===== src/rtl/pair_sum_accumulator_pkg.sv =====
// Shared definitions for the pair-sum accumulator: FSM encoding and default sizing.
package pair_sum_accumulator_pkg;

  typedef enum logic [1:0] {
    IDLE = 2'd0,
    ACC  = 2'd1,
    DONE = 2'd2
  } state_e;

  localparam int ACC_W_DEF = 8;
  localparam int COUNT_DEF = 4;
  // Wide enough for the largest legal COUNT (15).
  localparam int CNT_W     = 4;

endpackage


===== src/rtl/pair_sum_accumulator_if.sv =====
// Operand-in / result-out handshake bundle for the pair-sum accumulator.
interface pair_sum_accumulator_if
  import pair_sum_accumulator_pkg::*;
#(
  parameter int ACC_W = ACC_W_DEF
) ();

  logic             in_valid;
  logic             in_ready;
  logic [3:0]       a;
  logic [3:0]       b;
  logic             out_valid;
  logic             out_ready;
  logic [ACC_W-1:0] acc_out;
  logic             ovf;

  modport master (
    output in_valid, a, b, out_ready,
    input  in_ready, out_valid, acc_out, ovf
  );

  modport slave (
    input  in_valid, a, b, out_ready,
    output in_ready, out_valid, acc_out, ovf
  );

endinterface


===== src/rtl/pair_sum_accumulator_adder4bit.sv =====
// Team 4-bit ripple-carry adder: purely combinational, carry out on its own port.
module adder4bit (
  output logic [3:0] sum,
  output logic       carry,
  input  logic [3:0] a,
  input  logic [3:0] b
);

  logic [4:0] c;

  always_comb begin
    c    = '0;
    sum  = '0;
    for (int i = 0; i < 4; i++) begin
      sum[i]  = a[i] ^ b[i] ^ c[i];
      c[i+1]  = (a[i] & b[i]) | (c[i] & (a[i] ^ b[i]));
    end
    carry = c[4];
  end

endmodule


===== src/rtl/pair_sum_accumulator.sv =====
// Accumulates COUNT 5-bit pair sums from adder4bit into an ACC_W-bit total with
// a sticky overflow flag, framed by IDLE/ACC/DONE over valid/ready handshakes.
module pair_sum_accumulator
  import pair_sum_accumulator_pkg::*;
#(
  parameter int ACC_W = ACC_W_DEF,
  parameter int COUNT = COUNT_DEF
) (
  input  logic                   clk,
  input  logic                   rst_n,
  input  logic                   start,
  output logic                   busy,
  pair_sum_accumulator_if.slave  bus
);

  localparam logic [CNT_W-1:0] LAST_IDX = CNT_W'(COUNT - 1);

  state_e             state_q, state_d;
  logic [ACC_W-1:0]   acc_q, acc_d;
  logic               ovf_q, ovf_d;
  logic [CNT_W-1:0]   cnt_q, cnt_d;

  logic [3:0]         pair_sum;
  logic               pair_carry;
  logic [ACC_W:0]     acc_sum;
  logic               xfer;

  adder4bit u_adder (
    .sum   (pair_sum),
    .carry (pair_carry),
    .a     (bus.a),
    .b     (bus.b)
  );

  assign xfer    = bus.in_valid && (state_q == ACC);
  // One extra bit on top of the accumulator catches the wrap for ovf.
  assign acc_sum = {1'b0, acc_q} + (ACC_W+1)'({pair_carry, pair_sum});

  always_comb begin
    state_d = state_q;
    acc_d   = acc_q;
    ovf_d   = ovf_q;
    cnt_d   = cnt_q;
    case (state_q)
      IDLE: begin
        if (start) begin
          state_d = ACC;
          acc_d   = '0;
          ovf_d   = 1'b0;
          cnt_d   = '0;
        end
      end
      ACC: begin
        // a/b only reach state on a transfer, so garbage between pairs is harmless.
        if (xfer) begin
          acc_d = acc_sum[ACC_W-1:0];
          ovf_d = ovf_q | acc_sum[ACC_W];
          cnt_d = cnt_q + 1'b1;
          if (cnt_q == LAST_IDX) begin
            state_d = DONE;
          end
        end
      end
      DONE: begin
        if (bus.out_ready) begin
          state_d = IDLE;
        end
      end
      default: state_d = IDLE;
    endcase
  end

  always_ff @(posedge clk or negedge rst_n) begin
    if (!rst_n) begin
      state_q <= IDLE;
      acc_q   <= '0;
      ovf_q   <= 1'b0;
      cnt_q   <= '0;
    end else begin
      state_q <= state_d;
      acc_q   <= acc_d;
      ovf_q   <= ovf_d;
      cnt_q   <= cnt_d;
    end
  end

  assign bus.in_ready  = (state_q == ACC);
  assign bus.out_valid = (state_q == DONE);
  assign bus.acc_out   = acc_q;
  assign bus.ovf       = ovf_q;
  assign busy          = (state_q != IDLE);

endmodule


===== src/flat_wrapper.sv =====
// flat-port wrapper written by rule: the top's interface ports become plain ports
module pair_sum_accumulator_flat import pair_sum_accumulator_pkg::*;
#(
  parameter int ACC_W = ACC_W_DEF,
  parameter int COUNT = COUNT_DEF
)
  (clk, rst_n, start, busy, bus_in_valid, bus_a, bus_b, bus_out_ready, bus_in_ready, bus_out_valid, bus_acc_out, bus_ovf);
  pair_sum_accumulator_if #(.ACC_W(ACC_W)) bus_i ();
  input  logic clk;
  input  logic rst_n;
  input  logic start;
  output logic busy;
  input wire logic [$bits(bus_i.in_valid)-1:0] bus_in_valid;
  input wire logic [$bits(bus_i.a)-1:0] bus_a;
  input wire logic [$bits(bus_i.b)-1:0] bus_b;
  input wire logic [$bits(bus_i.out_ready)-1:0] bus_out_ready;
  output wire logic [$bits(bus_i.in_ready)-1:0] bus_in_ready;
  output wire logic [$bits(bus_i.out_valid)-1:0] bus_out_valid;
  output wire logic [$bits(bus_i.acc_out)-1:0] bus_acc_out;
  output wire logic [$bits(bus_i.ovf)-1:0] bus_ovf;
  assign bus_i.in_valid = bus_in_valid;
  assign bus_i.a = bus_a;
  assign bus_i.b = bus_b;
  assign bus_i.out_ready = bus_out_ready;
  assign bus_in_ready = bus_i.in_ready;
  assign bus_out_valid = bus_i.out_valid;
  assign bus_acc_out = bus_i.acc_out;
  assign bus_ovf = bus_i.ovf;
  pair_sum_accumulator #(.ACC_W(ACC_W), .COUNT(COUNT)) u_core (.clk(clk), .rst_n(rst_n), .start(start), .busy(busy), .bus(bus_i));
endmodule

===== config.mk =====
export PLATFORM = ihp-sg13g2
export DESIGN_NAME = pair_sum_accumulator_flat
export DESIGN_NICKNAME = d
export VERILOG_FILES = /design/src/rtl/pair_sum_accumulator_pkg.sv /design/src/rtl/pair_sum_accumulator_if.sv /design/src/rtl/pair_sum_accumulator_adder4bit.sv /design/src/rtl/pair_sum_accumulator.sv /design/src/flat_wrapper.sv
export SDC_FILE = /design/constraint.sdc
export NUM_CORES = 1
export LEC_CHECK = 0
export BUFFER_PORTS_ARGS = -buffer_cell sg13g2_buf_2
export CELL_PAD_IN_SITES_DETAIL_PLACEMENT = 1
export CELL_PAD_IN_SITES_GLOBAL_PLACEMENT = 1
export CORE_MARGIN = 18
export CORE_UTILIZATION = 45
export DETAILED_ROUTE_END_ITERATION = 8
export PLACE_DENSITY_LB_ADDON = 0.1
export SETUP_SLACK_MARGIN = 0.1
export SYNTH_ARGS = -nofsm -noshare
export SYNTH_HDL_FRONTEND = slang
export SYNTH_SLANG_ARGS = --single-unit

===== constraint.sdc =====
create_clock -name clk -period 3.5 [get_ports clk]
set_input_delay 0.175 -clock clk [delete_from_list [all_inputs] [get_ports clk]]
set_output_delay 0.175 -clock clk [all_outputs]
set_load 0.005 [all_outputs]

==> reports/summary.txt, run 1 <==
Post-synthesis sequential area ratio -> 0.383
Clk_skew -> 5.71 ps
Overflow after GRT -> 0
Fmax achieved -> 594 MHz
Largest net degree at the start of global routing -> 9
IO buf count -> 24
Most common cell after layout, fill and taps aside -> buf_2
Skew-Pair Late Insertion Delay -> 180 ps
Initial antenna violation count -> 0
Core ar. -> 0.00416 mm^2
Setup violators final -> 0
Mapped Avg Cell Area -> 13.8 um^2
CP Capture Type -> flip-flop
Top-level I/O count -> 25
Nets -> 188
Max-fanout violation count -> 0
Syn nets -> 152
Post-route setup slack -> 1820 ps
Routed WL per cell -> 22.8 um
Mapped Area -> 0.00192 mm^2
Max FO, Critical Path -> 6
Starting density of the core -> 0.461
Crit path arrival time -> 1730 ps
Die Area -> 0.0103 mm^2
Max Cap Viol -> 0
Final Cycle Share -> 0.481
Placed Instances -> 168
CP Data Required Time -> 3540 ps
DRC -> 0
Cell Area, Placed -> 0.00217 mm^2
Min cycle time layout -> 1680 ps
Clock Tree Buf Depth -> 2
Seq cells post-synth -> 15
Share of layout cells above drive strength 1 -> 0.184
Post-CTS Setup Bufs -> 0
R2r startpoint -> u_core.bus.acc_out[0]
R2r worst-path depth -> 7
Yosys warnings -> 1
Status -> completed
Max incr delay on CP -> 300 ps
CTS root buffer -> buf_2
Die width -> 101 um
Worst min path class -> in -> reg
Slew @ Worst Pin -> 282 ps
Metal4 Wirelength -> 34 um
CTS tree -> done
Area Growth Syn to Fin -> 15.9%
Vias -> 1083
Post-route ant nets -> 0
Number of hold buffers added after CTS -> 0
First-pass GRT wire length -> 6.54 mm
Detailed placement HPWL -> 3.22 mm
Critical path class -> reg -> reg
DRT Wirelength -> 3.98 mm
Wl on Metal2 -> 2.37 mm
N_diodes -> 0
RSZ-0062 raised after global routing -> false
Clock transition at path regs -> 50 ps
Worst hold stages -> 4
Most frequent cells in the layout -> buf_2, nand2_1, o21ai_1, dfrbpq_1, nor2_1
CTS Buf Count -> 5
Final Hold Fails -> 0
Slowest CP cell -> a221oi_1
CTS H-tree depth -> 2
Vias in the first global route -> 1093
Site Rows -> 17
DIE HEIGHT -> 101 um
Pre-CTS setup slack -> 1840 ps
Starting DRC count in detailed routing -> 45
Startpoint Class -> flip-flop
Slew Viols, Final -> 0
Setup TNS -> 0 ps
Slew margin rel. -> 0.887
PostCTS Resize Cnt -> 0
Post-Synthesis Cells -> 139
Clock Sink Count -> 15
Total Routing Usage GR -> 0.0562
Cell variety after synth -> 24
Final Cell Area -> 0.00222 mm^2
P_leak -> 0.110 uW
Placer congestion estimate -> 0.481
Finished Layout Cells -> 174
Crit. Startpoint -> u_core.bus.acc_out[0]
Tapcell Cnt -> 0
Detail Route Metal3 WL -> 1.57 mm
Crit-path cells -> a21o_2 -> nand3_1 -> a221oi_1 -> o21ai_1 -> a221oi_1 -> nand3_1 -> o21ai_1
VDD IR max -> 2600 uV
TritonRoute pass-1 iters -> 4
DR vias/cell -> 6.22
PD cells -> 310 mW/mm^2
Worst hold path startpoint -> bus_out_ready
==> layer usage <==
layer	vias to the layer above	share of wire	GRT usage
Metal2	512	0.60	0.153
Metal5	-	0	0
Metal3	10	0.40	0.0819
Metal1	561	-	-
Metal4	0	0.0086	0
==> path summary, 6_finish.rpt <==
kind	slack, ps	end
min in group asynchronous	250	u_core.bus.ovf
hold / removal	220	u_core.state_q[1]
setup reg to reg	1820	u_core.bus.ovf
hold reg to reg	310	u_core.bus.ovf
setup / recovery	1820	u_core.bus.ovf
max in group asynchronous	2940	u_core.cnt_q[0]
==> Yosys cell counts <==
cell / instances / area [um^2]
buf_1: 1 / 7.26
dfrbpq_1: 15 / 735
inv_1: 8 / 43.5
nand3_1: 5 / 45.4
a221oi_1: 2 / 29.0
nor3_1: 5 / 45.4
a21o_1: 5 / 63.5
o21ai_1: 17 / 154
xor2_1: 6 / 87.1
nor2b_1: 4 / 36.3
and4_1: 1 / 14.5
and3_1: 1 / 12.7
or2_1: 2 / 18.1
or2_2: 2 / 21.8
a22oi_1: 4 / 43.4
a21o_2: 1 / 14.5
a21oi_1: 7 / 63.5
nand3b_1: 3 / 38.1
nand4_1: 2 / 21.8
and2_1: 4 / 36.3
nand2b_1: 5 / 45.4
xnor2_1: 8 / 116
nor2_1: 14 / 102
nand2_1: 17 / 123
==> through the flow <==
stage,hold slack [ps],total power [uW],utilization
final,219,689,0.534
after global routing,232,740,0.534
after CTS,219,695,0.534
after detailed placement,293,627,0.522
after global placement,285,611,0.522
after floorplan,272,523,-
==> cells by family after synthesis <==
| logic type | synth area share |
|---|---|
| flip-flops | 0.383 |
| AND/OR/NAND/NOR | 0.292 |
| buffers and inverters | 0.0265 |
| AO/OA/AOI/OAI | 0.192 |
| XOR/XNOR | 0.106 |
==> worst max-delay path, delay by kind of cell (launching register included) <==
| kind | cells | cell delay, ps |
|---|---|---|
| AO/OA/AOI/OAI | 5 | 970 |
| flip-flops | 1 | 260 |
| AND/OR/NAND/NOR | 2 | 320 |
==> registers in the layout, summed over array words and instances (netlist names) <==
name and flops:
u_core.state_q 2, u_core.cnt_q 4, u_core.bus.ovf 1, u_core.bus.acc_out 8
==> layout make-up <==
cell class | count | area [um^2]
clock buffers | 5 | 45.4
multi-input cells | 115 | 1130
inverters | 8 | 43.5
fillers | 318 | 1940
clock inverters | 1 | 5.44
flip-flops and latches | 15 | 735
repair buffers | 30 | 261
==> power breakdown <==
group          switching [uW]  internal [uW]
registers                42.6            320
clock network            38.7           29.1
logic                     138            121
No activity file was read; power rests on OpenSTA's default activity.
==> run 2: changes to the inputs <==
--- a/config.mk
+++ b/config.mk
@@ -9,7 +9,7 @@
 export CELL_PAD_IN_SITES_DETAIL_PLACEMENT = 1
 export CELL_PAD_IN_SITES_GLOBAL_PLACEMENT = 1
 export CORE_MARGIN = 18
-export CORE_UTILIZATION = 45
+export CORE_UTILIZATION = 42
 export DETAILED_ROUTE_END_ITERATION = 8
 export PLACE_DENSITY_LB_ADDON = 0.1
 export SETUP_SLACK_MARGIN = 0.1
==> constraint.sdc (replaced) <==
create_clock -name clk -period 1.7 [get_ports clk]
set_input_delay 0.085 -clock clk [delete_from_list [all_inputs] [get_ports clk]]
set_output_delay 0.085 -clock clk [all_outputs]
set_load 0.005 [all_outputs]
==> run 2 against run 1 <==
  * Wire length increased by 0.83%
  * Final cell count is 2.3% higher
  * Total power increased by 110%
  * Design area is 1.9% higher
  * Clock power increased by 110%
  * First-iteration DRC count rose by 11%
  * Fmax increased by 15%
  * Combinational power is 110% higher
  * Critical endpoint is now u_core.bus.acc_out[3]
  * Largest power group unchanged
  * Highest routed layer unchanged
==> reports/summary.txt, run 2 (synthesis results as in run 1) <==
Crit path arrival time -> 1530 ps (-200 ps)
Most common cell after layout, fill and taps aside -> buf_2
Cell Area, Placed -> 0.00218 mm^2 (+0.33%)
Initial antenna violation count -> 0 (unchanged)
Switch Pwr -> 461 uW (+110%)
Placer congestion estimate -> 0.474 (-1.4%)
CTS root buffer -> buf_2
Comb power frac -> 0.379 (+0.004)
DIE HEIGHT -> 104 um (+2.3%)
RSZ-0062 raised after global routing -> false
Final Cell Area -> 0.00226 mm^2 (+1.9%)
Slew @ Worst Pin -> 226 ps (-56.4 ps)
Clock transition at path regs -> 50 ps (about the same)
Fmax achieved -> 684 MHz (+15%)
Detail Route Metal3 WL -> 1.69 mm (+7.5%)
Max Used Layer -> Metal4
Slew Viols, Final -> 0 (unchanged)
Int Pwr -> 980 uW (+110%)
Skew-Pair Late Insertion Delay -> 180 ps (about the same)
Final hold slack -> 120 ps (-99.3 ps)
Max reg flops -> 8 (unchanged)
Status -> completed
Clock Tree Buf Depth -> 2 (unchanged)
Slew margin rel. -> 0.910 (+0.0225)
Crit-path cells -> or2_2 -> a22oi_1 -> o21ai_1 -> o21ai_1 -> buf_2 -> nor2b_1 -> xnor2_1 -> a21o_1 -> a21o_1
Startpoint Class -> flip-flop
Sequential share of power -> 0.523 (-0.004)
Largest net degree at the start of global routing -> 9 (unchanged)
Setup violators final -> 0 (unchanged)
Top-level I/O count -> 25 (unchanged)
CTS tree -> done
Overflow after GRT -> 0 (unchanged)
Nets -> 192 (+2.1%)
Max-fanout violation count -> 0 (unchanged)
Starting DRC count in detailed routing -> 50 (+11%)
Wl on Metal2 -> 2.29 mm (-3.3%)
DRC -> 0 (unchanged)
Clk_skew -> 5.95 ps (+0.237 ps)
Core ar. -> 0.00432 mm^2 (+3.7%)
Min cycle time layout -> 1460 ps (-220 ps)
Net Sw Frac -> 0.320 (+0.00207)
First-pass GRT wire length -> 6.61 mm (+0.99%)
Worst min path class -> in -> reg
Share of layout cells above drive strength 1 -> 0.202 (+0.0183)
Clock Power Share -> 0.098 (about the same)
PD cells -> 636 mW/mm^2 (+110%)
Max FO, Critical Path -> 6 (unchanged)
CTS H-tree depth -> 2 (unchanged)
Most frequent cells in the layout -> buf_2, nand2_1, o21ai_1, nor2_1, dfrbpq_1
Vias in the first global route -> 1114 (+1.9%)
CP Data Required Time -> 1770 ps (-1770 ps)
Vias -> 1073 (-0.92%)
DRT Wirelength -> 4.01 mm (+0.83%)
Starting density of the core -> 0.444 (-0.0164)
VDD IR max -> 4950 uV (+90%)
DR vias/cell -> 6.03 (-3.1%)
Final Hold Fails -> 0 (unchanged)
Max Cap Viol -> 0 (unchanged)
Critical path class -> reg -> reg
Setup TNS -> 0 ps (unchanged)
Tapcell Cnt -> 0 (unchanged)
N_diodes -> 0 (unchanged)
Die Area -> 0.0107 mm^2 (+4.6%)
IO buf count -> 24 (unchanged)
Slowest CP cell -> dfrbpq_2
Area Growth Syn to Fin -> 18.1%
TritonRoute pass-1 iters -> 4 (unchanged)
Die width -> 104 um (+2.3%)
Routed WL per cell -> 22.5 um (-1.4%)
Final Cycle Share -> 0.860 (+0.380)
Metal4 Wirelength -> 26 um (-24%)
Clock Sink Count -> 15 (unchanged)
Post-route ant nets -> 0 (unchanged)
P_leak -> 0.119 uW (+7.9%)
Fillers -> 326 (+2.5%)
Detailed placement HPWL -> 3.20 mm (-0.62%)
Site Rows -> 17 (unchanged)
Max incr delay on CP -> 220 ps (-80 ps)
CTS Buf Count -> 5 (unchanged)
CP Capture Type -> flip-flop
Total Routing Usage GR -> 0.0546 (-0.00159)
run 2: cell types whose count changed in the layout (fill, tap and decap cells not counted):
cell / delta
buf_1: +2
buf_2: +2
dfrbpq_1: -1
dfrbpq_2: +1
nor3_1: -1
nor3_2: +1
run 2: final cells by class:
type	instances	area [um^2]	area share
repair buffers	34	294	0.130
clock inverters	1	5.44	0.00240
flip-flops and latches	15	737	0.325
clock buffers	5	45.4	0.0200
multi-input cells	115	1140	0.503
inverters	8	43.5	0.0192
run 2: worst paths after layout:
check	start	to	slack, ps	cells past startpoint
min in group asynchronous	rst_n	u_core.bus.acc_out[6]	160	1
worst min register to register	u_core.bus.ovf	u_core.bus.ovf	300	2
max in group asynchronous	rst_n	u_core.state_q[1]	1240	2
worst max-delay path	u_core.bus.acc_out[0]	u_core.bus.acc_out[3]	240	9
worst max register to register	u_core.bus.acc_out[0]	u_core.bus.acc_out[3]	240	9
worst min-delay path	bus_out_ready	u_core.state_q[1]	120	4
run 2: through the flow:
stage	worst slack (ps)	cells	total power (uW)	util
floorplan	289	139	1080	-
global placement	180	169	1270	0.505
detailed placement	139	169	1290	0.505
CTS	120	175	1430	0.516
global route	103	178	1540	0.524
finish	238	178	1440	0.524
run 2: routing by layer:
metal,track usage,vias up
Metal4,0,0
Metal2,0.142,498
Metal5,0,-
Metal1,-,566
Metal3,0.0842,9
run 2: repair_timing:
action / in CTS / in global routing
setup buffers: 0 / 3
setup endpoints to repair: 0 / 5
gates resized for setup: 0 / 3
hold buffers: 0 / 0
run 2: power groups by stage:
stage / clock network (uW) / logic [uW] / registers, uW
after CTS: 144 / 538 / 751
after global routing: 160 / 617 / 768
after detailed placement: 0 / 535 / 757
after global placement: 0 / 519 / 750
after floorplan: 0 / 325 / 751
final: 141 / 546 / 753
run 2: critical path, delay by kind of cell (launching register included):
kind	cells	cell delay (ps)
buffers and inverters	1	140
DFF	1	220
AOI/OAI and AO/OA	5	670
xor gates and xnor gates	1	120
and+or+nand+nor	2	210
==> run 3: changes to the inputs <==
--- a/config.mk
+++ b/config.mk
@@ -9,10 +9,11 @@
 export CELL_PAD_IN_SITES_DETAIL_PLACEMENT = 1
 export CELL_PAD_IN_SITES_GLOBAL_PLACEMENT = 1
 export CORE_MARGIN = 18
-export CORE_UTILIZATION = 42
+export CORE_UTILIZATION = 37
 export DETAILED_ROUTE_END_ITERATION = 8
 export PLACE_DENSITY_LB_ADDON = 0.1
 export SETUP_SLACK_MARGIN = 0.1
 export SYNTH_ARGS = -nofsm -noshare
 export SYNTH_HDL_FRONTEND = slang
+export SYNTH_HIERARCHICAL = 1
 export SYNTH_SLANG_ARGS = --single-unit
==> constraint.sdc (replaced) <==
create_clock -name clk -period 1.2 [get_ports clk]
set_input_delay 0.06 -clock clk [delete_from_list [all_inputs] [get_ports clk]]
set_output_delay 0.06 -clock clk [all_outputs]
set_load 0.005 [all_outputs]
==> run 3 against run 2 <==
  * Non-clock buffer count up 27
  * Core utilization up 1.2 points
  * Die area up 2.7%
  * Final cell count up 5.1%
  * The flow now finishes with violations (setup timing)
  * Critical path depth up 2
  * Sequential share of layout area down 3.0 points
  * Critical path type is now in -> reg
==> reports/summary.txt, run 3 <==
Top-level I/O count -> 25 (unchanged)
IO buf count -> 24 (unchanged)
Predominant post-synthesis flop cell -> dfrbpq_1
Syn nets -> 134 (-12%)
Final Cycle Share -> 1.01
Max reg flops -> 8 (unchanged)
Reg2Reg Capture Point -> u_core/bus.acc_out[7]
Vias in the first global route -> 1027 (-7.8%)
PD cells -> 853 mW/mm^2 (+34%)
Fillers -> 339 (+4.0%)
CP Capture Type -> flip-flop
CTS H-tree depth -> 2 (unchanged)
Mapped Area -> 0.00176 mm^2 (-8.2%)
Pre-CTS setup slack -> -212 ps (-351 ps)
Top-area cell type share of the netlist area -> 0.418 (+0.0344)
Cell taking the most area after synthesis -> dfrbpq_1
Tapcell Cnt -> 0 (unchanged)
Total Routing Usage GR -> 0.0533 (-0.00128)
Number of hold buffers added after CTS -> 0 (unchanged)
Total power -> 2140 uW (+48%)
Core ar. -> 0.00467 mm^2 (+8.2%)
Clk_skew -> 5.02 ps (-0.926 ps)
Most frequent cells after synthesis -> o21ai_1, dfrbpq_1, nand2_1
R2r startpoint -> u_core/bus.acc_out[2]
Metal4 Wirelength -> 17 um (-35%)
First-pass GRT wire length -> 6.28 mm (-5.0%)
Vias -> 994 (-7.4%)
CP Data Required Time -> 1270 ps (-500 ps)
Nets -> 201 (+4.7%)
Skew-Pair Late Insertion Delay -> 190 ps (about the same)
Fmax achieved -> 824 MHz
Wl on Metal2 -> 2.43 mm (+6.3%)
Most common cell after layout, fill and taps aside -> buf_1
Max Cap Viol -> 0 (unchanged)
Overflow after GRT -> 0 (unchanged)
Die Area -> 0.0110 mm^2 (+2.7%)
Cell variety after synth -> 28 (+17%)
DR vias/cell -> 5.32 (-12%)
Final Hold Fails -> 0 (unchanged)
Clock Tree Buf Depth -> 2 (unchanged)
Slew margin rel. -> 0.896 (-0.0142)
Area Growth Syn to Fin -> 42.3%
RSZ-0062 raised after global routing -> true
Hold worst-path end -> u_core/state_q[0]
Slew Viols, Final -> 0 (unchanged)
TritonRoute pass-1 iters -> 4 (unchanged)
Setup violators final -> 3 (+3)
N_diodes -> 0 (unchanged)
Most frequent cells in the layout -> buf_1, buf_2, o21ai_1, nand2_1, dfrbpq_1
Failing checks -> setup timing
Clock Sink Count -> 15 (unchanged)
Site Rows -> 18 (+1)
Slew @ Worst Pin -> 262 ps (+35.7 ps)
Mapped Avg Cell Area -> 14.5 um^2 (+5.4%)
Startpoint Class -> input pin
R2r setup slk -> 50 ps (-190 ps)
Detailed placement HPWL -> 2.99 mm (-6.4%)
Placer congestion estimate -> 0.454 (-4.1%)
Final hold slack -> 71.3 ps (-48.6 ps)
Critical path class -> in -> reg
Max FO, Critical Path -> 3 (-3)
Starting DRC count in detailed routing -> 26 (-48%)
Seq cells post-synth -> 15 (unchanged)
Routed WL per cell -> 21.1 um (-6.1%)
VDD IR max -> 7850 uV (+59%)
Yosys warnings -> 5 (+4)
P_leak -> 0.132 uW (+11%)
Initial antenna violation count -> 0 (unchanged)
Count leader, synth -> o21ai_1
R2r worst-path depth -> 7 (-2)
Die width -> 105 um (+1.3%)
Worst hold stages -> 3 (-1)
Post-route ant nets -> 0 (unchanged)
DRC -> 0 (unchanged)
Starting density of the core -> 0.377 (-0.0673)
Worst hold path startpoint -> start
Post-synthesis sequential area ratio -> 0.418 (+0.0344)
Crit path arrival time -> 1280 ps (-250 ps)
Max Used Layer -> Metal4
Share of layout cells above drive strength 1 -> 0.262 (+0.0598)
CTS tree -> done
Worst min path class -> in -> reg
Max-fanout violation count -> 0 (unchanged)
DIE HEIGHT -> 105 um (+1.3%)
Total area of sequential cells -> 738 um^2 (+0.25%)
Post-route setup slack -> -13.9 ps (-251 ps)
Min cycle time layout -> 1210 ps
Post-Synthesis Cells -> 121 (-13%)
Top post-synthesis cells by area -> dfrbpq_1, o21ai_1, xnor2_1
Largest net degree at the start of global routing -> 9 (unchanged)
Area of the multi-input gates -> 991 um^2 (-13%)
Status -> finished with violations
CTS Buf Count -> 5 (unchanged)
DRT Wirelength -> 3.95 mm (-1.4%)
Detail Route Metal3 WL -> 1.50 mm (-11%)
Clock transition at path regs -> 50 ps (about the same)
CTS root buffer -> buf_2
-- run 3: cell count changes after synthesis, moves of 3 or more --
cell and delta:
nand2b_1 -4, a21o_1 -3, nor2_1 -3, nor2_2 +3, nor3_1 -3
-- run 3: timing repair --
action | 4_1_cts | 5_1_grt
gates resized for setup | 7 | 14
setup buffers | 8 | 5
pin swaps | 10 | 18
endpoints found under the hold margin | 0 | 0
endpoints found under the setup margin | 4 | 10
-- run 3: layout make-up --
class / instances / share of cell area
multi-input combinational: 95 / 0.396
sequential: 15 / 0.295
timing repair buffer: 61 / 0.267
inverter: 10 / 0.0217
clock buffer: 5 / 0.0181
clock inverter: 1 / 0.00217
-- run 3: critical path, cell delays in order --
cell,delay (ps)
buf_16,60
nor2_2,70
o21ai_1,90
nor2_2,90
xnor2_1,130
a22oi_1,130
a221oi_1,200
o21ai_1,160
buf_1,100
nor4_2,100
nand3b_1,100
-- run 3: cells by family (layout without fill, tap and decap cells) --
| family | count (synthesis) | after routing | share of synthesized area |
|---|---|---|---|
| flops | 15 | 15 | 0.418 |
| buf+inv | 11 | 77 | 0.0351 |
| xor+xnor | 15 | 15 | 0.124 |
| simple gates | 52 | 52 | 0.266 |
| compound gates | 28 | 28 | 0.158 |
-- run 3: metrics by stage --
step	std cells	util	instance area [um^2]	TNS, ps
after CTS	182	0.503	2350	0
after global placement	168	0.460	2150	-510
after global routing	187	0.536	2500	-369
after detailed placement	168	0.460	2150	-765
final	187	0.536	2500	-28.5
after floorplan	121	-	1760	-105
-- run 3: metal layers --
| metal | vias up | GRT usage |
|---|---|---|
| Metal5 | - | 0 |
| Metal4 | 0 | 0.00179 |
| Metal3 | 4 | 0.0735 |
| Metal2 | 440 | 0.148 |
| Metal1 | 550 | - |
-- run 3: worst max-delay path by stage --
stage | start | to | depth (start not counted)
floorplan | bus_b[0] | u_core/bus.acc_out[7] | 9
detailed placement | bus_a[2] | u_core/bus.acc_out[7] | 10
global placement | bus_a[2] | u_core/bus.acc_out[6] | 10
finish | bus_b[2] | u_core/bus.acc_out[7] | 11
CTS | bus_a[0] | u_core/bus.acc_out[6] | 11
global route | bus_b[2] | u_core/bus.acc_out[6] | 11
-- run 3: where the power goes --
part	internal [uW]	switching, uW
Clock	85.0	125
Combinational	433	430
Sequential	943	122
Total	1460	676
